Note: the PDK is modified. The flow below ran on IHP SG13G2 with a modified .lib file, in which the cells' delays, pin capacitances and power were randomly rescaled. The results are therefore not those of the original IHP SG13G2. The other PDK files (.lef, .gds, wire RC) are unchanged.

## config.mk

```make
export PLATFORM = ihp-sg13g2
export DESIGN_NAME = vend_ctrl_flat
export DESIGN_NICKNAME = d
export VERILOG_FILES = /design/src/rtl/vend_ctrl_pkg.sv /design/src/rtl/vend_ctrl_if.sv /design/src/rtl/vend_timer.sv /design/src/rtl/vend_ctrl.sv /design/src/flat_wrapper.sv
export SDC_FILE = /design/constraint.sdc
export NUM_CORES = 1
export LEC_CHECK = 0
export BUFFER_PORTS_ARGS = -buffer_cell sg13g2_buf_4
export CELL_PAD_IN_SITES_DETAIL_PLACEMENT = 2
export CELL_PAD_IN_SITES_GLOBAL_PLACEMENT = 2
export CORE_MARGIN = 17
export CORE_UTILIZATION = 38
export DETAILED_ROUTE_END_ITERATION = 6
export GPL_ROUTABILITY_DRIVEN = 0
export LIB_FILES = /design/modified/sg13g2_stdcell_typ_1p20V_25C.lib
export PLACE_DENSITY = 0.92
export SLEW_MARGIN = 20
export SYNTH_ARGS = -nofsm -noshare
export SYNTH_HDL_FRONTEND = slang
export SYNTH_HIERARCHICAL = 1
export SYNTH_SLANG_ARGS = --single-unit
```

## constraint.sdc

```tcl
create_clock -name clk -period 2.65 [get_ports clk]
set_clock_uncertainty 0.15 [all_clocks]
set_input_delay 0.1325 -clock clk [delete_from_list [all_inputs] [get_ports clk]]
set_output_delay 0.1325 -clock clk [all_outputs]
set_load 0.05 [all_outputs]
```

## src/rtl/vend_ctrl_pkg.sv

```systemverilog
// Shared definitions for the vending controller: state encoding, coin units, default prices.
// No logic of its own; latency n/a.
// No flow control; constants and a pure helper function only.
package vend_ctrl_pkg;

    typedef enum logic [1:0] {
        ST_IDLE     = 2'd0,
        ST_CREDIT   = 2'd1,
        ST_DISPENSE = 2'd2,
        ST_CHANGE   = 2'd3
    } state_e;

    // Coin values expressed in 5-units.
    localparam logic [1:0] UNIT5  = 2'd1;
    localparam logic [1:0] UNIT10 = 2'd2;

    // Default price table in 5-units.
    localparam int PRICE0_DEF = 3;
    localparam int PRICE1_DEF = 4;
    localparam int PRICE2_DEF = 5;
    localparam int PRICE3_DEF = 6;

    // Value of the coins presented this cycle; both at once gives 3 units.
    function automatic logic [1:0] coin_units(input logic in5, input logic in10);
        return (in5 ? UNIT5 : 2'd0) + (in10 ? UNIT10 : 2'd0);
    endfunction

endpackage

```

## src/rtl/vend_ctrl_if.sv

```systemverilog
// Bundle of coin, selection, dispenser and hopper signals around the controller.
// Pure wiring; no latency.
// Dispenser and hopper use level req / sampled ack; everything else is single-cycle pulses.
interface vend_ctrl_if
    import vend_ctrl_pkg::*;
#(
    parameter int CREDIT_W = 4
);
    logic                in5;
    logic                in10;
    logic                sel_valid;
    logic [1:0]          sel_id;
    logic                cancel;
    logic                disp_ack;
    logic                chg_ack;
    logic [CREDIT_W-1:0] credit;
    logic                disp_req;
    logic [1:0]          disp_id;
    logic                chg_req;
    logic                chg_type;
    logic                coin_reject;
    logic                insufficient;
    logic                err;
    logic                busy;

    // Controller side: issues dispense/change requests, consumes coins and acks.
    modport master (
        input  in5, in10, sel_valid, sel_id, cancel, disp_ack, chg_ack,
        output credit, disp_req, disp_id, chg_req, chg_type,
        output coin_reject, insufficient, err, busy
    );

    // Machine side: coin acceptor, keypad, dispenser motor and hopper.
    modport slave (
        output in5, in10, sel_valid, sel_id, cancel, disp_ack, chg_ack,
        input  credit, disp_req, disp_id, chg_req, chg_type,
        input  coin_reject, insufficient, err, busy
    );

endinterface

```

## src/rtl/vend_timer.sv

```systemverilog
// Loadable down-counter that flags the last counted cycle of a LOAD_VAL-long window.
// expire is combinational from the count: high in the LOAD_VAL-th enabled cycle after a load.
// No backpressure; load wins over counting and suppresses expire.
module vend_timer
    import vend_ctrl_pkg::*;
#(
    parameter int LOAD_VAL = 64
) (
    input  logic clk,
    input  logic rst,
    input  logic load,
    input  logic en,
    output logic expire
);
    localparam int W = (LOAD_VAL < 2) ? 1 : $clog2(LOAD_VAL + 1);

    logic [W-1:0] cnt_q, cnt_d;

    // Reload on request, otherwise count down while enabled and stop at zero.
    always_comb begin
        cnt_d = cnt_q;
        if (load) begin
            cnt_d = W'(LOAD_VAL);
        end else if (en && cnt_q != '0) begin
            cnt_d = cnt_q - 1'b1;
        end
    end

    // Count register, cleared by reset.
    always_ff @(posedge clk or posedge rst) begin
        if (rst) begin
            cnt_q <= '0;
        end else begin
            cnt_q <= cnt_d;
        end
    end

    assign expire = en && !load && (cnt_q == W'(1));

endmodule

```

## src/rtl/vend_ctrl.sv

```systemverilog
// Vending sequencer: coin credit, price check, dispenser req/ack, coin-by-coin change payout.
// All outputs registered; every input event shows on the outputs one cycle later.
// Coins are rejected outside IDLE/CREDIT; req stays high until the matching ack is sampled.
module vend_ctrl
    import vend_ctrl_pkg::*;
#(
    parameter int CREDIT_W     = 4,
    parameter int MAX_CREDIT   = 10,
    parameter int PRICE0       = PRICE0_DEF,
    parameter int PRICE1       = PRICE1_DEF,
    parameter int PRICE2       = PRICE2_DEF,
    parameter int PRICE3       = PRICE3_DEF,
    parameter int ACK_TIMEOUT  = 64,
    parameter int IDLE_TIMEOUT = 1000
) (
    input  logic       clk,
    input  logic       rst,
    vend_ctrl_if.master bus
);
    state_e              state_q, state_d;
    logic [CREDIT_W-1:0] credit_q, credit_d;
    logic [CREDIT_W-1:0] price_q, price_d;
    logic [1:0]          disp_id_q, disp_id_d;
    logic                disp_req_q, disp_req_d;
    logic                chg_req_q, chg_req_d;
    logic                chg_type_q, chg_type_d;
    logic                coin_reject_q, coin_reject_d;
    logic                insufficient_q, insufficient_d;
    logic                err_q, err_d;
    logic                busy_q, busy_d;

    logic [1:0]          add;
    logic                coin, coin_ok, sel_ok;
    logic [CREDIT_W:0]   sum, credit_plus;
    logic [CREDIT_W-1:0] price_sel;
    logic                ack_load, ack_expire, idle_load, idle_expire;

    assign add  = coin_units(bus.in5, bus.in10);
    assign coin = bus.in5 | bus.in10;
    assign sum  = {1'b0, credit_q} + (CREDIT_W+1)'(add);

    // A coin is kept only while taking money and only if it stays under the ceiling.
    assign coin_ok = coin && (state_q == ST_IDLE || state_q == ST_CREDIT)
                     && (sum <= (CREDIT_W+1)'(MAX_CREDIT));
    assign credit_plus = coin_ok ? sum : {1'b0, credit_q};
    assign sel_ok      = credit_q >= price_sel;

    // Timer loads are kept independent of the expire outputs to avoid a combinational loop.
    assign ack_load  = (state_q == ST_CREDIT) && bus.sel_valid && sel_ok;
    assign idle_load = (state_q == ST_IDLE && coin_ok)
                       || (state_q == ST_CREDIT && (coin_ok || bus.sel_valid));

    // Price lookup for the product being selected.
    always_comb begin
        price_sel = CREDIT_W'(PRICE0);
        case (bus.sel_id)
            2'd1:    price_sel = CREDIT_W'(PRICE1);
            2'd2:    price_sel = CREDIT_W'(PRICE2);
            2'd3:    price_sel = CREDIT_W'(PRICE3);
            default: price_sel = CREDIT_W'(PRICE0);
        endcase
    end

    // Next-state and next-output computation for the whole controller.
    always_comb begin
        state_d        = state_q;
        credit_d       = credit_q;
        price_d        = price_q;
        disp_id_d      = disp_id_q;
        disp_req_d     = disp_req_q;
        chg_req_d      = chg_req_q;
        chg_type_d     = chg_type_q;
        coin_reject_d  = coin && !coin_ok;
        insufficient_d = 1'b0;
        err_d          = 1'b0;

        case (state_q)
            ST_IDLE: begin
                // No credit yet, so any selection is refused; cancel has nothing to refund.
                insufficient_d = bus.sel_valid;
                if (coin_ok) begin
                    credit_d = credit_plus[CREDIT_W-1:0];
                    state_d  = ST_CREDIT;
                end
            end
            ST_CREDIT: begin
                credit_d = credit_plus[CREDIT_W-1:0];
                if (bus.sel_valid && sel_ok) begin
                    // Price is checked against the old credit; a same-cycle coin still counts.
                    credit_d   = CREDIT_W'(credit_plus - {1'b0, price_sel});
                    price_d    = price_sel;
                    disp_id_d  = bus.sel_id;
                    disp_req_d = 1'b1;
                    state_d    = ST_DISPENSE;
                end else begin
                    insufficient_d = bus.sel_valid;
                    if (bus.cancel || idle_expire) begin
                        state_d    = ST_CHANGE;
                        chg_req_d  = 1'b1;
                        chg_type_d = credit_d >= CREDIT_W'(2);
                    end
                end
            end
            ST_DISPENSE: begin
                if (bus.disp_ack) begin
                    disp_req_d = 1'b0;
                    if (credit_q != '0) begin
                        state_d    = ST_CHANGE;
                        chg_req_d  = 1'b1;
                        chg_type_d = credit_q >= CREDIT_W'(2);
                    end else begin
                        state_d = ST_IDLE;
                    end
                end else if (ack_expire) begin
                    // Motor never answered: give the price back and refund everything.
                    disp_req_d = 1'b0;
                    err_d      = 1'b1;
                    credit_d   = credit_q + price_q;
                    state_d    = ST_CHANGE;
                    chg_req_d  = 1'b1;
                    chg_type_d = credit_d >= CREDIT_W'(2);
                end
            end
            ST_CHANGE: begin
                if (chg_req_q && bus.chg_ack) begin
                    credit_d  = credit_q - (chg_type_q ? CREDIT_W'(2) : CREDIT_W'(1));
                    chg_req_d = 1'b0;
                    if (credit_d == '0) begin
                        state_d = ST_IDLE;
                    end
                end else if (!chg_req_q) begin
                    // One idle cycle after each coin, then ask for the next one.
                    chg_req_d  = 1'b1;
                    chg_type_d = credit_q >= CREDIT_W'(2);
                end
            end
            default: state_d = ST_IDLE;
        endcase

        busy_d = (state_d == ST_DISPENSE) || (state_d == ST_CHANGE);
    end

    // State and registered outputs; reset clears everything immediately.
    always_ff @(posedge clk or posedge rst) begin
        if (rst) begin
            state_q        <= ST_IDLE;
            credit_q       <= '0;
            price_q        <= '0;
            disp_id_q      <= '0;
            disp_req_q     <= 1'b0;
            chg_req_q      <= 1'b0;
            chg_type_q     <= 1'b0;
            coin_reject_q  <= 1'b0;
            insufficient_q <= 1'b0;
            err_q          <= 1'b0;
            busy_q         <= 1'b0;
        end else begin
            state_q        <= state_d;
            credit_q       <= credit_d;
            price_q        <= price_d;
            disp_id_q      <= disp_id_d;
            disp_req_q     <= disp_req_d;
            chg_req_q      <= chg_req_d;
            chg_type_q     <= chg_type_d;
            coin_reject_q  <= coin_reject_d;
            insufficient_q <= insufficient_d;
            err_q          <= err_d;
            busy_q         <= busy_d;
        end
    end

    vend_timer #(.LOAD_VAL(ACK_TIMEOUT)) u_ack_timer (
        .clk    (clk),
        .rst    (rst),
        .load   (ack_load),
        .en     (state_q == ST_DISPENSE),
        .expire (ack_expire)
    );

    vend_timer #(.LOAD_VAL(IDLE_TIMEOUT)) u_idle_timer (
        .clk    (clk),
        .rst    (rst),
        .load   (idle_load),
        .en     (state_q == ST_CREDIT),
        .expire (idle_expire)
    );

    assign bus.credit       = credit_q;
    assign bus.disp_req     = disp_req_q;
    assign bus.disp_id      = disp_id_q;
    assign bus.chg_req      = chg_req_q;
    assign bus.chg_type     = chg_type_q;
    assign bus.coin_reject  = coin_reject_q;
    assign bus.insufficient = insufficient_q;
    assign bus.err          = err_q;
    assign bus.busy         = busy_q;

endmodule

```

## src/flat_wrapper.sv

```systemverilog
// flat-port wrapper written by rule: the top's interface ports become plain ports
module vend_ctrl_flat import vend_ctrl_pkg::*;
#(
    parameter int CREDIT_W     = 4,
    parameter int MAX_CREDIT   = 10,
    parameter int PRICE0       = PRICE0_DEF,
    parameter int PRICE1       = PRICE1_DEF,
    parameter int PRICE2       = PRICE2_DEF,
    parameter int PRICE3       = PRICE3_DEF,
    parameter int ACK_TIMEOUT  = 64,
    parameter int IDLE_TIMEOUT = 1000
)
  (clk, rst, bus_in5, bus_in10, bus_sel_valid, bus_sel_id, bus_cancel, bus_disp_ack, bus_chg_ack, bus_credit, bus_disp_req, bus_disp_id, bus_chg_req, bus_chg_type, bus_coin_reject, bus_insufficient, bus_err, bus_busy);
  vend_ctrl_if #(.CREDIT_W(CREDIT_W)) bus_i ();
  input  logic clk;
  input  logic rst;
  input wire logic [$bits(bus_i.in5)-1:0] bus_in5;
  input wire logic [$bits(bus_i.in10)-1:0] bus_in10;
  input wire logic [$bits(bus_i.sel_valid)-1:0] bus_sel_valid;
  input wire logic [$bits(bus_i.sel_id)-1:0] bus_sel_id;
  input wire logic [$bits(bus_i.cancel)-1:0] bus_cancel;
  input wire logic [$bits(bus_i.disp_ack)-1:0] bus_disp_ack;
  input wire logic [$bits(bus_i.chg_ack)-1:0] bus_chg_ack;
  output wire logic [$bits(bus_i.credit)-1:0] bus_credit;
  output wire logic [$bits(bus_i.disp_req)-1:0] bus_disp_req;
  output wire logic [$bits(bus_i.disp_id)-1:0] bus_disp_id;
  output wire logic [$bits(bus_i.chg_req)-1:0] bus_chg_req;
  output wire logic [$bits(bus_i.chg_type)-1:0] bus_chg_type;
  output wire logic [$bits(bus_i.coin_reject)-1:0] bus_coin_reject;
  output wire logic [$bits(bus_i.insufficient)-1:0] bus_insufficient;
  output wire logic [$bits(bus_i.err)-1:0] bus_err;
  output wire logic [$bits(bus_i.busy)-1:0] bus_busy;
  assign bus_i.in5 = bus_in5;
  assign bus_i.in10 = bus_in10;
  assign bus_i.sel_valid = bus_sel_valid;
  assign bus_i.sel_id = bus_sel_id;
  assign bus_i.cancel = bus_cancel;
  assign bus_i.disp_ack = bus_disp_ack;
  assign bus_i.chg_ack = bus_chg_ack;
  assign bus_credit = bus_i.credit;
  assign bus_disp_req = bus_i.disp_req;
  assign bus_disp_id = bus_i.disp_id;
  assign bus_chg_req = bus_i.chg_req;
  assign bus_chg_type = bus_i.chg_type;
  assign bus_coin_reject = bus_i.coin_reject;
  assign bus_insufficient = bus_i.insufficient;
  assign bus_err = bus_i.err;
  assign bus_busy = bus_i.busy;
  vend_ctrl #(.CREDIT_W(CREDIT_W), .MAX_CREDIT(MAX_CREDIT), .PRICE0(PRICE0), .PRICE1(PRICE1), .PRICE2(PRICE2), .PRICE3(PRICE3), .ACK_TIMEOUT(ACK_TIMEOUT), .IDLE_TIMEOUT(IDLE_TIMEOUT)) u_core (.clk(clk), .rst(rst), .bus(bus_i));
endmodule
```

## ihp-sg13g2_excerpts/config.mk

```make
# From ihp-sg13g2/config.mk (excerpt)
# A value set with ?= is a default, which the design's own settings replace.
export DONT_USE_CELLS += \
sg13g2_lgcp_1 \
sg13g2_sighold \
sg13g2_slgcp_1 \
sg13g2_dfrbp_2
export IO_PLACER_V ?= Metal2
export IO_PLACER_H ?= Metal3
export MIN_ROUTING_LAYER    ?= Metal2
export MAX_ROUTING_LAYER    ?= Metal5
```

## ihp-sg13g2_excerpts/tech.lef

```lef
# From ihp-sg13g2/lef/sg13g2_tech.lef (excerpt)
LAYER Metal1
  TYPE ROUTING ;
  DIRECTION HORIZONTAL ;
  PITCH 0.42 ;
  WIDTH 0.16 ;
END Metal1
LAYER Metal2
  TYPE ROUTING ;
  DIRECTION VERTICAL ;
  PITCH 0.48 ;
  WIDTH 0.20 ;
END Metal2
LAYER Metal3
  TYPE ROUTING ;
  DIRECTION HORIZONTAL ;
  PITCH 0.42 ;
  WIDTH 0.20 ;
END Metal3
LAYER Metal4
  TYPE ROUTING ;
  DIRECTION VERTICAL ;
  PITCH 0.48 ;
  WIDTH 0.20 ;
END Metal4
LAYER Metal5
  TYPE ROUTING ;
  DIRECTION HORIZONTAL ;
  PITCH 0.42 ;
  WIDTH 0.20 ;
END Metal5
# From ihp-sg13g2/lef/sg13g2_stdcell.lef (excerpt)
SITE CoreSite
  CLASS CORE ;
  SIZE 0.48 BY 3.78 ;
END CoreSite
```

## ihp-sg13g2_excerpts/setRC.tcl

```tcl
# From ihp-sg13g2/setRC.tcl (excerpt)
# Resistance in kohm and capacitance in pF, per um of wire. Final timing uses extracted values instead.
set_layer_rc -layer Metal2 -resistance 2.53519E-03 -capacitance 1.69121E-04
set_layer_rc -layer Metal3 -resistance 1.54329E-03 -capacitance 1.82832E-04
set_layer_rc -layer Metal4 -resistance 6.31424E-04 -capacitance 1.66454E-04
set_layer_rc -layer Metal5 -resistance 6.84051E-04 -capacitance 8.57431E-05
set_wire_rc -signal -resistance 2.07259E-03 -capacitance 1.73072E-04
set_wire_rc -clock -resistance 2.48603E-03 -capacitance 1.44812E-04
```

## ihp-sg13g2_excerpts/modified/cells.lib

```liberty
/* Modified .lib (not the original IHP SG13G2 values) */
/* An excerpt, not the whole library; the values are the modified ones that the flow read. It holds,
   for a selection of cell families, the type with the most total area after synthesis of run 1. It
   also covers part of the worst setup path after layout of run 1. Some of that path's arcs have
   their delay table, with only the index points near the path's slews and loads. Of an arc's
   conditions, only those that set its delay on the path are kept. Further tables are examples, with
   their first few index points only. Other cells, attributes and tables are omitted. */
/* /design/modified/sg13g2_stdcell_typ_1p20V_25C.lib (modified) */
library (sg13g2_stdcell_typ_1p20V_25C) {
  delay_model : table_lookup;
  capacitive_load_unit (1,pf);
  leakage_power_unit : "1pW";
  time_unit : "1ns";
  voltage_unit : "1V";
  nom_voltage : 1.2;
  power_lut_template (POWER_7x7ds1) {
    variable_1 : input_transition_time;
    variable_2 : total_output_net_capacitance;
  }
  lu_table_template (TIMING_DELAY_7x7ds1) {
    variable_1 : input_net_transition;
    variable_2 : total_output_net_capacitance;
  }
  power_lut_template (passive_POWER_7x1ds1) {
    variable_1 : input_transition_time;
  }
  cell (sg13g2_a21oi_1) {
    area : 9.072;
    cell_leakage_power : 140.807;
    pin (Y) {
      direction : "output";
      function : "!((A1*A2)+B1)";
      internal_power () {
        related_pin : "B1";
        rise_power (POWER_7x7ds1) {
          index_1 ("0.0186, 0.0966");
          index_2 ("0.001, 0.0234, 0.039");
          values ( \
            "0.00330717, 0.00396702, 0.00390615", \
            "0.00321951, 0.00360002, 0.00367084" \
          );
        }
      }
    }
    pin (A1) {
      direction : "input";
      capacitance : 0.00367698;
    }
    pin (A2) {
      direction : "input";
      capacitance : 0.00372038;
    }
    pin (B1) {
      direction : "input";
      capacitance : 0.00351151;
    }
  }
  cell (sg13g2_a22oi_1) {
    area : 10.8486;
    pin (Y) {
      direction : "output";
      function : "!((A1*A2)+(B1*B2))";
      timing () {
        related_pin : "B2";
        timing_sense : negative_unate;
        timing_type : combinational;
        when : "(A1 * !A2)";
        cell_fall (TIMING_DELAY_7x7ds1) {
          index_1 ("0.0966, 0.174, 0.3294");
          index_2 ("0.001, 0.0234");
          values ( \
            "0.0556608, 0.15849", \
            "0.0689863, 0.19207", \
            "0.0870311, 0.244639" \
          );
        }
      }
    }
    pin (A1) {
      direction : "input";
      capacitance : 0.0037864;
    }
    pin (A2) {
      direction : "input";
      capacitance : 0.00377674;
    }
    pin (B1) {
      direction : "input";
      capacitance : 0.0037062;
    }
    pin (B2) {
      direction : "input";
      capacitance : 0.00367878;
    }
  }
  cell (sg13g2_and2_1) {
    area : 9.072;
    cell_leakage_power : 260.083;
    pin (X) {
      direction : "output";
      function : "(A*B)";
      timing () {
        related_pin : "B";
        timing_sense : positive_unate;
        timing_type : combinational;
        cell_fall (TIMING_DELAY_7x7ds1) {
          index_1 ("0.0186, 0.0966");
          index_2 ("0.001, 0.0234");
          values ( \
            "0.0491558, 0.094372", \
            "0.0778927, 0.124014" \
          );
        }
      }
    }
    pin (A) {
      direction : "input";
      capacitance : 0.00269511;
    }
    pin (B) {
      direction : "input";
      capacitance : 0.00268829;
    }
  }
  cell (sg13g2_buf_1) {
    area : 7.2576;
    cell_leakage_power : 147.825;
    pin (X) {
      direction : "output";
      function : "A";
      timing () {
        related_pin : "A";
        timing_sense : positive_unate;
        timing_type : combinational;
        cell_fall (TIMING_DELAY_7x7ds1) {
          index_1 ("0.0186, 0.0966");
          index_2 ("0.0234, 0.039, 0.0648");
          values ( \
            "0.0668924, 0.0885199, 0.124104", \
            "0.0881243, 0.109793, 0.145405" \
          );
        }
      }
    }
    pin (A) {
      direction : "input";
      capacitance : 0.00310084;
    }
  }
  cell (sg13g2_dfrbpq_1) {
    area : 48.9888;
    cell_leakage_power : 985.296;
    pin (Q) {
      direction : "output";
      function : "IQ";
      timing () {
        related_pin : "CLK";
        timing_sense : non_unate;
        timing_type : rising_edge;
        cell_fall (TIMING_DELAY_7x7ds1) {
          index_1 ("0.0186, 0.0966");
          index_2 ("0.001, 0.0234, 0.039");
          values ( \
            "0.114171, 0.154747, 0.180361", \
            "0.142002, 0.182671, 0.208386" \
          );
        }
      }
    }
    pin (CLK) {
      direction : "input";
      capacitance : 0.0034344;
      internal_power () {
        rise_power (passive_POWER_7x1ds1) {
          index_1 ("0.0186, 0.0966");
          values ( \
            "0.0194424, 0.0187625" \
          );
        }
      }
    }
    pin (D) {
      direction : "input";
      capacitance : 0.00176033;
    }
    pin (RESET_B) {
      direction : "input";
      capacitance : 0.00630746;
    }
    ff (IQ,IQN) {
      clear : "RESET_B'";
      clocked_on : "CLK";
      next_state : "D";
    }
  }
  cell (sg13g2_inv_1) {
    area : 5.4432;
    cell_leakage_power : 93.8748;
    pin (Y) {
      direction : "output";
      function : "!(A)";
      timing () {
        related_pin : "A";
        timing_sense : negative_unate;
        timing_type : combinational;
        cell_fall (TIMING_DELAY_7x7ds1) {
          index_1 ("0.0186, 0.0966, 0.174, 0.3294");
          index_2 ("0.001, 0.0234, 0.039, 0.0648");
          values ( \
            "0.0230652, 0.0836919, 0.123665, 0.18969", \
            "0.0460337, 0.136706, 0.180359, 0.247846", \
            "0.0584719, 0.176198, 0.22756, 0.301435", \
            "0.074203, 0.235294, 0.301551, 0.39121" \
          );
        }
      }
    }
    pin (A) {
      direction : "input";
      capacitance : 0.00266673;
    }
  }
  cell (sg13g2_mux2_1) {
    area : 18.144;
    cell_leakage_power : 416.313;
    pin (X) {
      direction : "output";
      function : "(!S*A0)+(S*A1)";
      timing () {
        related_pin : "A0";
        timing_sense : positive_unate;
        timing_type : combinational;
        cell_rise (TIMING_DELAY_7x7ds1) {
          index_1 ("0.0186, 0.0966");
          index_2 ("0.001, 0.0234, 0.039");
          values ( \
            "0.0505456, 0.0957274, 0.124127", \
            "0.0732667, 0.118661, 0.147123" \
          );
        }
      }
    }
    pin (A0) {
      direction : "input";
      capacitance : 0.00283616;
    }
    pin (A1) {
      direction : "input";
      capacitance : 0.0029423;
    }
    pin (S) {
      direction : "input";
      capacitance : 0.00515132;
    }
  }
  cell (sg13g2_nand2_1) {
    area : 7.2576;
    cell_leakage_power : 106.432;
    pin (Y) {
      direction : "output";
      function : "!(A*B)";
      timing () {
        related_pin : "B";
        timing_sense : negative_unate;
        timing_type : combinational;
        cell_rise (TIMING_DELAY_7x7ds1) {
          index_1 ("0.0966, 0.174");
          index_2 ("0.001, 0.0234, 0.039");
          values ( \
            "0.0454458, 0.116122, 0.154871", \
            "0.057366, 0.146247, 0.189184" \
          );
        }
      }
    }
    pin (A) {
      direction : "input";
      capacitance : 0.00334768;
    }
    pin (B) {
      direction : "input";
      capacitance : 0.00345462;
    }
  }
  cell (sg13g2_nor2_1) {
    area : 7.2576;
    cell_leakage_power : 168.335;
    pin (Y) {
      direction : "output";
      function : "!(A+B)";
    }
    pin (A) {
      direction : "input";
      capacitance : 0.00416573;
    }
    pin (B) {
      direction : "input";
      capacitance : 0.00399911;
    }
  }
  cell (sg13g2_nor4_1) {
    area : 10.8864;
    pin (Y) {
      direction : "output";
      function : "!(A+B+C+D)";
      timing () {
        related_pin : "A";
        timing_sense : negative_unate;
        timing_type : combinational;
        cell_rise (TIMING_DELAY_7x7ds1) {
          index_1 ("0.0186, 0.0966, 0.174");
          index_2 ("0.001, 0.0234, 0.039");
          values ( \
            "0.0799503, 0.263995, 0.390519", \
            "0.0974011, 0.281984, 0.408828", \
            "0.109028, 0.295308, 0.422403" \
          );
        }
      }
    }
    pin (A) {
      direction : "input";
      capacitance : 0.00409185;
    }
    pin (B) {
      direction : "input";
      capacitance : 0.00411411;
    }
    pin (C) {
      direction : "input";
      capacitance : 0.00407209;
    }
    pin (D) {
      direction : "input";
      capacitance : 0.00388065;
    }
  }
  cell (sg13g2_o21ai_1) {
    area : 9.072;
    cell_leakage_power : 172.23;
    pin (Y) {
      direction : "output";
      function : "!((A1+A2)*B1)";
      timing () {
        related_pin : "A2";
        timing_sense : negative_unate;
        timing_type : combinational;
        cell_rise (TIMING_DELAY_7x7ds1) {
          index_1 ("0.0186, 0.0966");
          index_2 ("0.001, 0.0234");
          values ( \
            "0.0666715, 0.246655", \
            "0.100203, 0.287271" \
          );
        }
      }
      internal_power () {
        related_pin : "B1";
        rise_power (POWER_7x7ds1) {
          index_1 ("0.0186, 0.0966");
          index_2 ("0.001, 0.0234");
          values ( \
            "0.00319336, 0.00416174", \
            "0.00290417, 0.00371669" \
          );
        }
      }
    }
    pin (A1) {
      direction : "input";
      capacitance : 0.00374242;
    }
    pin (A2) {
      direction : "input";
      capacitance : 0.00370807;
    }
    pin (B1) {
      direction : "input";
      capacitance : 0.00356269;
    }
  }
  cell (sg13g2_or3_1) {
    area : 12.7008;
    cell_leakage_power : 136.554;
    pin (X) {
      direction : "output";
      function : "(A+B+C)";
      timing () {
        related_pin : "A";
        timing_sense : positive_unate;
        timing_type : combinational;
        cell_rise (TIMING_DELAY_7x7ds1) {
          index_1 ("0.0186, 0.0966");
          index_2 ("0.001, 0.0234, 0.039");
          values ( \
            "0.0419617, 0.0859281, 0.11434", \
            "0.0685373, 0.11276, 0.141146" \
          );
        }
      }
    }
    pin (A) {
      direction : "input";
      capacitance : 0.00295742;
    }
    pin (B) {
      direction : "input";
      capacitance : 0.0028815;
    }
    pin (C) {
      direction : "input";
      capacitance : 0.00273951;
    }
  }
  cell (sg13g2_xnor2_1) {
    area : 14.5152;
    cell_leakage_power : 430.435;
    pin (Y) {
      direction : "output";
      function : "!(A^B)";
      timing () {
        related_pin : "A";
        timing_sense : non_unate;
        timing_type : combinational;
        cell_rise (TIMING_DELAY_7x7ds1) {
          index_1 ("0.0186, 0.0966");
          index_2 ("0.001, 0.0234, 0.039");
          values ( \
            "0.0576599, 0.1976, 0.292928", \
            "0.0868541, 0.231698, 0.327412" \
          );
        }
      }
    }
    pin (A) {
      direction : "input";
      capacitance : 0.00652128;
    }
    pin (B) {
      direction : "input";
      capacitance : 0.00590244;
    }
  }
}
```

(results with the modified .lib)
# Yosys cells after proc, flatten, opt, wreduce, memory -nomap -nowiden
# Index checks and enable logic that the tools add are counted.
dict set report classes {
  bitwise_logic 1
  n_eq_ne 21
  n_addsub 7
  n_reduce_logical 37
  n_lt_le_gt_ge 5
  muxes 48
}
# op count
set ops {}
lappend ops {{2-to-1 mux 4 bit} 6}
lappend ops {{2-to-1 mux 1 bit} 21}
lappend ops {{2-to-1 mux 10 bit} 2}
lappend ops {{2-to-1 mux 2 bit} 10}
lappend ops {{one-hot mux 4 bit (4 select lines)} 1}
lappend ops {{logical AND 1 bit} 15}
lappend ops {{2-to-1 mux 7 bit} 2}
lappend ops {{equality test 2 bit (second input constant)} 6}
lappend ops {{>= comparator 4 x 2 -> 1 bit (second input constant)} 3}
lappend ops {{equality test 10 x 1 -> 1 bit (second input constant)} 1}
lappend ops {{inequality test 2 x 1 -> 1 bit (second input constant)} 5}
lappend ops {{nonzero test 10 bit} 1}
lappend ops {{subtractor 10 x 1 -> 10 bit (second input constant)} 1}
lappend ops {{one-hot mux 3 bit (3 select lines)} 1}
lappend ops {{inequality test 2 bit (second input constant)} 4}
lappend ops {{one-hot mux 2 bit (4 select lines)} 1}
lappend ops {{equality test 7 x 1 -> 1 bit (second input constant)} 1}
lappend ops {{AND reduction 7 bit} 1}
lappend ops {{nonzero test 7 bit} 1}
lappend ops {{subtractor 7 x 1 -> 7 bit (second input constant)} 1}
lappend ops {{inequality test 3 x 2 -> 1 bit (second input constant)} 2}
lappend ops {{one-hot mux 1 bit (3 select lines)} 2}
lappend ops {{nonzero test 2 bit} 3}
lappend ops {{adder 4 x 2 -> 5 bit} 1}
lappend ops {{other kinds (19)} 27}
dict set report word_totals {
  output_inout_bits 13
  word_cells 132
  regBits 36
}

# Longest topological paths before layout
# Gate-level depths: netlist of run 1.
dict set report logic_depth {
  word_depth 17
  depth_mapped 14
}

# Hierarchy
# The synthesis of run 1 kept the hierarchy.
# module cells_per_inst seq_area_each_um2 instances area_each_um2
set by_module_without_submodules {}
lappend by_module_without_submodules {vend_ctrl 185 832.8 1 2392.9}
lappend by_module_without_submodules {{vend_timer (u_core.u_idle_timer)} 58 489.9 1 981.6}
lappend by_module_without_submodules {{vend_timer (u_core.u_ack_timer)} 43 342.9 1 704.0}

# Worst setup path before layout of run 1
# No wires, ideal clock.
dict set report synth_path {
  path_kind {flip-flop to flip-flop}
  startpoint {register u_core.credit_q[1] (netlist: u_core/bus.credit[1])}
  endpoint {register u_core.credit_q[3] (netlist: u_core/bus.credit[3])}
  arrival_time_ns 1.862
  path_slack_ns 0.545
  synth_period_minus_slack_ns 2.105
  t_required_ns 2.407
  stages_incl_launch_ff 14
  cell_sequence {dfrbpq_1 -> and2_1 -> a221oi_1 -> a21oi_1 -> nand2_1 -> inv_1 -> buf_1 -> nor4_1 -> nand2b_1 -> o21ai_1 -> a21o_1 -> inv_1 -> nor3_1 -> o21ai_1}
}
dict set report synth_via {
  elab_chain_cells 7
}
# item line
set synth_lines {}
lappend synth_lines {{start: declaration} vend_ctrl.sv:21} ;# logic [CREDIT_W-1:0] credit_q, credit_d;
lappend synth_lines {{start signal: assignment} vend_ctrl.sv:159} ;# credit_q <= credit_d;
lappend synth_lines {{>= comparator 4 x 3 -> 1 bit} vend_ctrl.sv:46} ;# assign sel_ok = credit_q >= price_sel;
lappend synth_lines {{logical AND 1 bit} vend_ctrl.sv:49} ;# assign ack_load = (state_q == ST_CREDIT) && bus.sel_valid && sel_ok;
lappend synth_lines {{net u_core.ack_load} vend_ctrl.sv:36} ;# logic ack_load, ack_expire, idle_load, idle_expire;
lappend synth_lines {{zero test 1 bit} vend_timer.sv:38} ;# assign expire = en && !load && (cnt_q == W'(1));
lappend synth_lines {{logical AND 1 bit (2 in series)} vend_timer.sv:38}
lappend synth_lines {{net u_core.ack_expire} vend_ctrl.sv:36}
lappend synth_lines {{inequality test 2 x 1 -> 1 bit (no line)} --}
lappend synth_lines {{AND reduction 4 bit (no line)} --}
# The timed path passes the listed nets, and every way through them passes these cells. The select of a mux whose other input is x is not followed.
# A chain may end at the register's enable or synchronous reset.

# Worst setup path in the final report of run 1
dict set report layout_path {
  startpoint {register u_core.credit_q[0] (netlist: u_core/bus.credit[0])}
  endpoint {register u_core.credit_q[2] (netlist: u_core/bus.credit[2])}
}
# The elaborated chain is that of the path after synthesis.

# The excerpt's cells in the synthesized netlist of run 1
# cell_type count total_area_um2
set synth_cells_by_type {}
lappend synth_cells_by_type {dfrbpq_1 34 1665.6}
lappend synth_cells_by_type {o21ai_1 40 362.9}
lappend synth_cells_by_type {a21oi_1 25 226.8}
lappend synth_cells_by_type {nor2_1 27 196.0}
lappend synth_cells_by_type {nand2_1 20 145.2}
lappend synth_cells_by_type {xnor2_1 9 130.6}
lappend synth_cells_by_type {mux2_1 7 127.0}
lappend synth_cells_by_type {inv_1 21 114.3}
lappend synth_cells_by_type {or3_1 7 88.9}
lappend synth_cells_by_type {a22oi_1 8 86.8}
lappend synth_cells_by_type {and2_1 6 54.4}
lappend synth_cells_by_type {buf_1 6 43.5}
lappend synth_cells_by_type {nor4_1 4 43.5}
lappend synth_cells_by_type {{types not in the excerpt (18)} 72 792.9}
lappend synth_cells_by_type {{all cells} 286 4078.5}

# Slew, load and delay along the final worst setup path of run 1
# With extracted wires. A load is pins plus wire; the timer also models wire resistance, so a delay can differ from the table's value at that load.
dict set report layout_path_start {
  path_kind {flip-flop to flip-flop}
  launch_clock_arrival_ns 0.1442
}
# cell_type pins edges wire_delay_in_ns input_slew_ns load_pF arc_delay_ns t_out_ns
set layout_path_arcs {}
lappend layout_path_arcs {dfrbpq_1 CLK->Q rise->fall 0.0000 0.0272 0.0214 0.1540 0.2982}
lappend layout_path_arcs {buf_1 A->X fall->fall 0.0002 0.0542 0.0432 0.1036 0.4020}
lappend layout_path_arcs {and2_1 B->X fall->fall 0.0007 0.0858 0.0046 0.0813 0.4841}
lappend layout_path_arcs {a221oi_1 B2->Y fall->rise 0.0000 0.0214 0.0200 0.2580 0.7421}
lappend layout_path_arcs {a21oi_1 A2->Y rise->fall 0.0005 0.2835 0.0186 0.2011 0.9436}
lappend layout_path_arcs {nand2_1 B->Y fall->rise 0.0001 0.1463 0.0104 0.0874 1.0312}
lappend layout_path_arcs {inv_1 A->Y rise->fall 0.0001 0.0655 0.0356 0.1484 1.1797}
lappend layout_path_arcs {nor4_1 A->Y fall->rise 0.0003 0.1365 0.0150 0.2195 1.3995}
lappend layout_path_arcs {nand2b_1 B->Y rise->fall 0.0002 0.2069 0.0089 0.1089 1.5085}
lappend layout_path_arcs {o21ai_1 A2->Y fall->rise 0.0000 0.0723 0.0043 0.1170 1.6256}
lappend layout_path_arcs {a21o_1 A2->X rise->rise 0.0000 0.0959 0.0283 0.1881 1.8137}
lappend layout_path_arcs {inv_1 A->Y rise->fall 0.0003 0.1153 0.0181 0.1230 1.9370}
lappend layout_path_arcs {a221oi_1 C1->Y fall->rise 0.0001 0.0964 0.0100 0.1464 2.0835}
lappend layout_path_arcs {a22oi_1 B2->Y rise->fall 0.0002 0.1773 0.0048 0.0902 2.1739}
dict set report layout_capture {
  arrival_time_ns 2.1740
  t_required_ns 2.5471
  path_slack_ns 0.3731
}

(results with the modified .lib)
==> metrics.txt, run 1 <==
status complete, no violations; CTS clk-pin slew, worst paths 0.03 ns; worst path arrival time 2.17 ns; num rows 26; max-slew violation count 0; synthesis-stage register bit count 34; initial antenna violation count 0; Routed WL per cell 28.7 µm; CP required 2.55 ns; first-pass GRT wire length 15700 µm; synth top area cells dfrbpq_1 41%, o21ai_1 8.9%, a21oi_1 5.6%; CTS tree built; # IOs 23; CTS root buffer buf_4; maximum clock path buffer count 2; VDD IR max 6.34 mV; starting density of the core about 40%; Netlist cell types 31; DRC violations left 0; final hold vios 0; H-tree depth 3; post-DP HPWL about 7400 µm; Antenna Cells 0; Max-cap violations 0; vias in the first global route 2368; share of layout cells above drive strength 1 between 10% and 20%; pre-CTS setup slack 0.533 ns; clock share of power 9.8%; P_int 2.57 mW; Remaining Overflow, GRT 0; ANT nets after route 0; IO Port Bufs 22; top_reg_cell synth dfrbpq_1; Sink Count 34; Max Freq 0.439 GHz; HP Class in2reg; sequential area share after synthesis between 40% and 50%; Final Cycle Share between 80% and 90%; largest area contributor in the netlist dfrbpq_1; routed wl Metal3 3890 µm; Post-CTS Resized 0; Net Sw Power 1.16 mW; GRT Resource Usage Total 7.34%; Synthesized Nets 296; WL Metal4 204 µm; final wirelength 9570 µm; max-fanout violation count 0; RSZ-0062 raised after global routing no; worst skew pair latency about 0.14 ns; drt initial violations 164; Inserted Clock Buffers 9; Setup Crit Path Kind reg2reg; Leak 626 nW; register share of total power 48.8%; synthesis-to-layout area growth 13.8%; Die W 138 µm; critical path cell sequence buf_1 -> and2_1 -> a221oi_1 -> a21oi_1 -> nand2_1 -> inv_1 -> nor4_1 -> nand2b_1 -> o21ai_1 -> a21o_1 -> inv_1 -> a221oi_1 -> a22oi_1; worst setup margin 0.373 ns; Final Total Pwr 3.74 mW; core area 10100 µm²; Worst R2R Setup Slack roughly 0.37 ns; CP endpoint kind flip-flop; Post-Synthesis Cell Area slightly above 4000 µm²; critical path's slowest cell a221oi_1; CP Buf/Inv Count 3; die area 18900 µm²; accumulated negative setup slack 0 ns; WL Metal2 around 5500 µm; layout filler cell count 705; largest net degree at the start of global routing 9; Mean Syn Cell Area approximately 14 µm²; Vias/cell 6.71; Worst Setup Start Kind flip-flop; Max FO, Critical Path 7; Switching Share 31.1%; crit-path max cell delay 0.26 ns; setup violators final 0; Final #Nets 339; cells after synthesis 286; Ys Warns 6; die height 138 µm; share of the synthesized area in the top cell type 40.8%; Comb pwr share 41.4%; Final min period around 2.3 ns; via count between 2000 and 2500; First-pass DRT Iterations 4; n_taps 0; CP top delay family compound AO/OA/AOI/OAI gates; Rel. slew slack 83.7%; Worst Max-Slew Pin Slew 0.409 ns; P per Cell Area 805 nW/µm²
timing repair:
action / 4_1_cts / 5_1_grt
hold endpoints to repair: 1 / 0
hold buffers: 1 / 0
setup buffers: 0 / 0
final cells by class:
type	instances	area, µm²	share of cell area (%)
inverters	22	122	2.62
repair buffers	40	459	9.89
multi-input cells	222	2210	47.6
clock buffers	15	185	3.99
flip-flops and latches	34	1670	35.9
layer usage:
metal	vias to the layer above	part of all wire [%]	global-route usage, %
Metal1	1124	-	-
Metal2	1067	57	20.2
Metal3	42	41	10.5
Metal4	0	2.1	0
Metal5	-	0	0
cell usage after synthesis, types with 3 or more instances:
| cell | count |
|---|---|
| a21o_1 | 5 |
| a21oi_1 | 25 |
| a221oi_1 | 3 |
| a22oi_1 | 8 |
| and2_1 | 6 |
| buf_1 | 6 |
| dfrbpq_1 | 34 |
| inv_1 | 21 |
| mux2_1 | 7 |
| nand2_1 | 20 |
| nand2b_1 | 9 |
| nand3_1 | 11 |
| nand3b_1 | 6 |
| nor2_1 | 27 |
| nor2b_1 | 5 |
| nor3_1 | 10 |
| nor4_1 | 4 |
| o21ai_1 | 40 |
| or2_1 | 7 |
| or3_1 | 7 |
| or4_1 | 4 |
| xnor2_1 | 9 |
path summary, 6_finish.rpt:
kind                                              startpoint  depth (start not counted)                                  endpoint
min reg2reg                u_core/bus.disp_id[1]$_DFFE_PP0P_                          1         u_core/bus.disp_id[1]$_DFFE_PP0P_
max in group asynchronous                                rst                          4            u_core/bus.chg_req$_DFFE_PP0P_
max                         u_core/bus.credit[0]$_DFFE_PP0P_                         13          u_core/bus.credit[2]$_DFFE_PP0P_
min in group asynchronous                                rst                          2  u_core/u_idle_timer/cnt_q[0]$_DFFE_PP0P_
min                                             bus_disp_ack                          3                  u_core/bus.err$_DFF_PP0_
max reg2reg                 u_core/bus.credit[0]$_DFFE_PP0P_                         13          u_core/bus.credit[2]$_DFFE_PP0P_
through the flow:
step / hold slack, ns / cell area (µm²) / std cells / util (%)
6_report: 0.0152 / 4640 / 333 / 45.8
5_1_grt: 0.0170 / 4640 / 333 / 45.8
4_1_cts: 0.0113 / 4640 / 333 / 45.8
3_5_place_dp: 0.0938 / 4440 / 317 / 43.8
3_3_place_gp: 0.0796 / 4440 / 317 / 43.8
2_1_floorplan: 0.0834 / 4080 / 286 / -
logic make-up (layout without fill, tap and decap cells):
family	after synthesis	after routing	synth area share, %
AND/OR/NAND/NOR	123	123	27.9
multiplexers	7	7	3.11
AO/OA/AOI/OAI	81	81	19.2
flip-flops	34	34	40.8
buffers and inverters	30	77	4.98
XOR/XNOR	11	11	3.91
power by group through the flow:
| stage | Combinational [mW] | Clock (mW) | Sequential, mW |
|---|---|---|---|
| 6_report | 1.55 | 0.365 | 1.82 |
| 2_1_floorplan | 1.02 | 0 | 1.94 |
| 5_1_grt | 1.69 | 0.396 | 1.85 |
| 4_1_cts | 1.55 | 0.372 | 1.83 |
| 3_3_place_gp | 1.48 | 0 | 1.82 |
| 3_5_place_dp | 1.52 | 0 | 1.83 |
state kept, by name, summed over array words and instances (netlist names):
| register | count |
|---|---|
| u_core/bus.err | 1 |
| u_core/u_ack_timer/cnt_q | 7 |
| u_core/bus.busy | 1 |
| u_core/bus.credit | 4 |
| u_core/bus.chg_req | 1 |
| u_core/bus.coin_reject | 1 |
| u_core/bus.insufficient | 1 |
| u_core/price_q | 3 |
| u_core/bus.chg_type | 1 |
| u_core/bus.disp_req | 1 |
| u_core/bus.disp_id | 2 |
| u_core/u_idle_timer/cnt_q | 10 |
| u_core/state_q | 1 |
worst min-delay path, cell delays in order:
cell	delay, ns
buf_4	0.05
nand2b_1	0.07
nor2_1	0.03
cells in the final DEF, fill, tap and decap left out, types with 2 or more instances in the layout:
cell type,netlist,layout
o21ai_1,40,40
dfrbpq_1,34,34
buf_4,1,31
nor2_1,27,27
a21oi_1,25,25
inv_1,21,21
nand2_1,20,20
buf_1,6,17
nand3_1,11,11
nor3_1,10,10
xnor2_1,9,9
nand2b_1,9,9
a22oi_1,8,8
mux2_1,7,7
or2_1,7,7
or3_1,7,7
buf_2,0,6
and2_1,6,6
nand3b_1,6,6
nor2b_1,5,5
a21o_1,5,5
nor4_1,4,4
or4_1,4,4
a221oi_1,3,3
xor2_1,2,2
nand4_1,2,2
nand2b_2,2,2
Power figures use the tool's default switching activity.
==> run 2, diff against run 1 <==
- CORE_UTILIZATION: 38 -> 40
- PLACE_DENSITY: 0.92 -> 0.95
- clock period: 2.65 -> 2.8 ns (I/O delays scaled with it)
(results with the modified .lib)
==> run 2 against run 1 <==
Against the previous run:
- global-route usage is 0.88 points higher
- setup slack better by 0.32 ns
- register-to-register slack better by 0.32 ns
- critical path depth is 1 lower
- sequential power is 5% lower
- design area is 0.35% lower
- wire length is 6.2% higher
- largest power group unchanged
==> metrics.txt, run 2 (synthesis results as in run 1) <==
status complete, no violations; die area 18200 µm² (-3.8%); final core utilization 46.9% (+1.1 points); Sink Count 34 (unchanged); num rows 26 (unchanged); Die W 135 µm (-1.9%); first-pass GRT wire length 16400 µm (+4.5%); area of the multi-input gates 2210 µm² (unchanged); commonest non-fill, non-tap cells in the layout 40 x o21ai_1, 34 x dfrbpq_1, 31 x buf_4, 27 x nor2_1, 25 x a21oi_1; starting density of the core 41.4% (+1.2 points); Max-cap violations 0 (unchanged); VDD IR max 7.97 mV (+26%); hold-fix buffers at CTS 0 (-1); CTS root buffer buf_4; Final #Nets 338 (-0.29%); P_int 2.43 mW (-5.4%); Comb pwr share 41.3% (about the same); Antenna Cells 0 (unchanged); Biggest register u_core/u_idle_timer/cnt_q; drt initial violations 218 (+33%); reg2reg path depth 12 (-1); Final min period 2.11 ns (-0.171 ns); Remaining Overflow, GRT 0 (unchanged); Net Sw Power 1.13 mW (-3.0%); Worst Setup Start Kind flip-flop; max reg flops 10 (unchanged); die height 135 µm (-1.9%); accumulated negative setup slack 0 ns (unchanged); Inserted Clock Buffers 9 (unchanged); n_taps 0 (unchanged); DRC violations left 0 (unchanged); Max FO, Critical Path 7 (unchanged); critical path's slowest cell a221oi_1; share of layout cells above drive strength 1 13.0% (+0.039 points); maximum clock path buffer count 2 (unchanged); post-DP HPWL 7740 µm (+5.0%); worst setup margin 0.694 ns (+0.321 ns); Setup Crit Path Kind reg2reg; # IOs 23 (unchanged); Sequential Area 1670 µm² (unchanged); CP endpoint kind flip-flop; P per Cell Area 770 nW/µm² (-4.3%); largest net degree at the start of global routing 9 (unchanged); pre-CTS setup slack 0.718 ns (+0.185 ns); critical path cell sequence buf_1 -> a221oi_1 -> a21oi_1 -> nand2_1 -> inv_1 -> nor4_1 -> nand2b_1 -> o21ai_1 -> a21o_1 -> inv_1 -> a221oi_1 -> a22oi_1; CTS tree built; CP required 2.70 ns (+0.15 ns); crit-path max cell delay 0.24 ns (-0.02 ns); layout filler cell count 673 (-4.5%); max-fanout violation count 0 (unchanged); final hold vios 0 (unchanged); Leak 600 nW (-4.1%); ANT nets after route 0 (unchanged); synthesis-to-layout area growth 13.4%; RSZ-0062 raised after global routing no; Worst Max-Slew Pin Slew 0.380 ns (-0.0290 ns); Max Freq 0.475 GHz (+8.1%); Routed WL per cell 30.6 µm (+6.5%); CTS clk-pin slew, worst paths 0.03 ns (about the same); worst path arrival time 2.01 ns (-0.16 ns); post-CTS setup buffers 0 (unchanged); final wirelength 10200 µm (+6.2%); register share of total power 48.7% (about the same); max-slew violation count 0 (unchanged); worst hold path depth 3 (unchanged); First-pass DRT Iterations 4 (unchanged); core area 9860 µm² (-2.8%); Switching Share 31.7% (+0.55 points); GRT Resource Usage Total 8.22% (+0.88 points); via count 2227 (-0.27%); Vias/cell 6.71 (about the same); clock share of power 10.0% (+0.2 points); commonest non-fill, non-tap cell in the layout o21ai_1; Final Cycle Share 75.2% (-11 points); H-tree depth 3 (unchanged); Post-CTS Resized 0 (unchanged); setup violators final 0 (unchanged); HP Class in2reg; Rel. slew slack 84.9% (+1.2 points); vias in the first global route 2393 (+1.1%); initial antenna violation count 0 (unchanged); IO Port Bufs 22 (unchanged); worst skew pair latency 0.15 ns (about the same)
-- run 2: critical path: cells and delay by family, from the launching register on --
kind            cells  cell delay, ns
simple gates        3            0.40
flops               1            0.17
compound gates      6            0.94
buf+inv             3            0.35
-- run 2: final timing paths --
kind / from / to / slack [ns]
worst max-delay path: u_core/bus.credit[2]$_DFFE_PP0P_ / u_core/bus.credit[2]$_DFFE_PP0P_ / 0.69
worst min-delay path: bus_disp_ack / u_core/bus.err$_DFF_PP0_ / 0.02
worst max register to register: u_core/bus.credit[2]$_DFFE_PP0P_ / u_core/bus.credit[2]$_DFFE_PP0P_ / 0.69
worst min register to register: u_core/bus.disp_id[0]$_DFFE_PP0P_ / u_core/bus.disp_id[0]$_DFFE_PP0P_ / 0.09
max in group asynchronous: rst / u_core/bus.err$_DFF_PP0_ / 2.01
min in group asynchronous: rst / u_core/u_idle_timer/cnt_q[4]$_DFFE_PP0P_ / 0.09
-- run 2: area by class of cell --
type,count,share of cell area [%]
multi-input combinational,222,47.8
sequential,34,36.0
inverter,22,2.63
timing repair buffer,39,9.57
clock buffer,15,4.00
-- run 2: metal layers --
metal	wire length [µm]	vias up	track usage, %
Metal1	-	1116	-
Metal2	6130	1076	23.5
Metal5	0	-	0
Metal3	3820	35	10.9
Metal4	217	0	0
-- run 2: through the flow --
step	hold slack [ns]	power, mW	instance area [µm²]	std cells
after floorplan	0.0834	2.80	4080	286
after global placement	0.0775	3.12	4440	317
after detailed placement	0.0888	3.20	4440	317
after CTS	0.0101	3.57	4620	332
after global routing	0.00719	3.74	4620	332
final	0.0229	3.56	4620	332
-- run 2: power groups by stage --
stage          registers, mW  logic [mW]  clock network [mW]
2_1_floorplan           1.84       0.963                   0
3_3_place_gp            1.73        1.40                   0
3_5_place_dp            1.74        1.46                   0
4_1_cts                 1.73        1.48               0.363
5_1_grt                 1.75        1.60               0.387
6_report                1.73        1.47               0.356
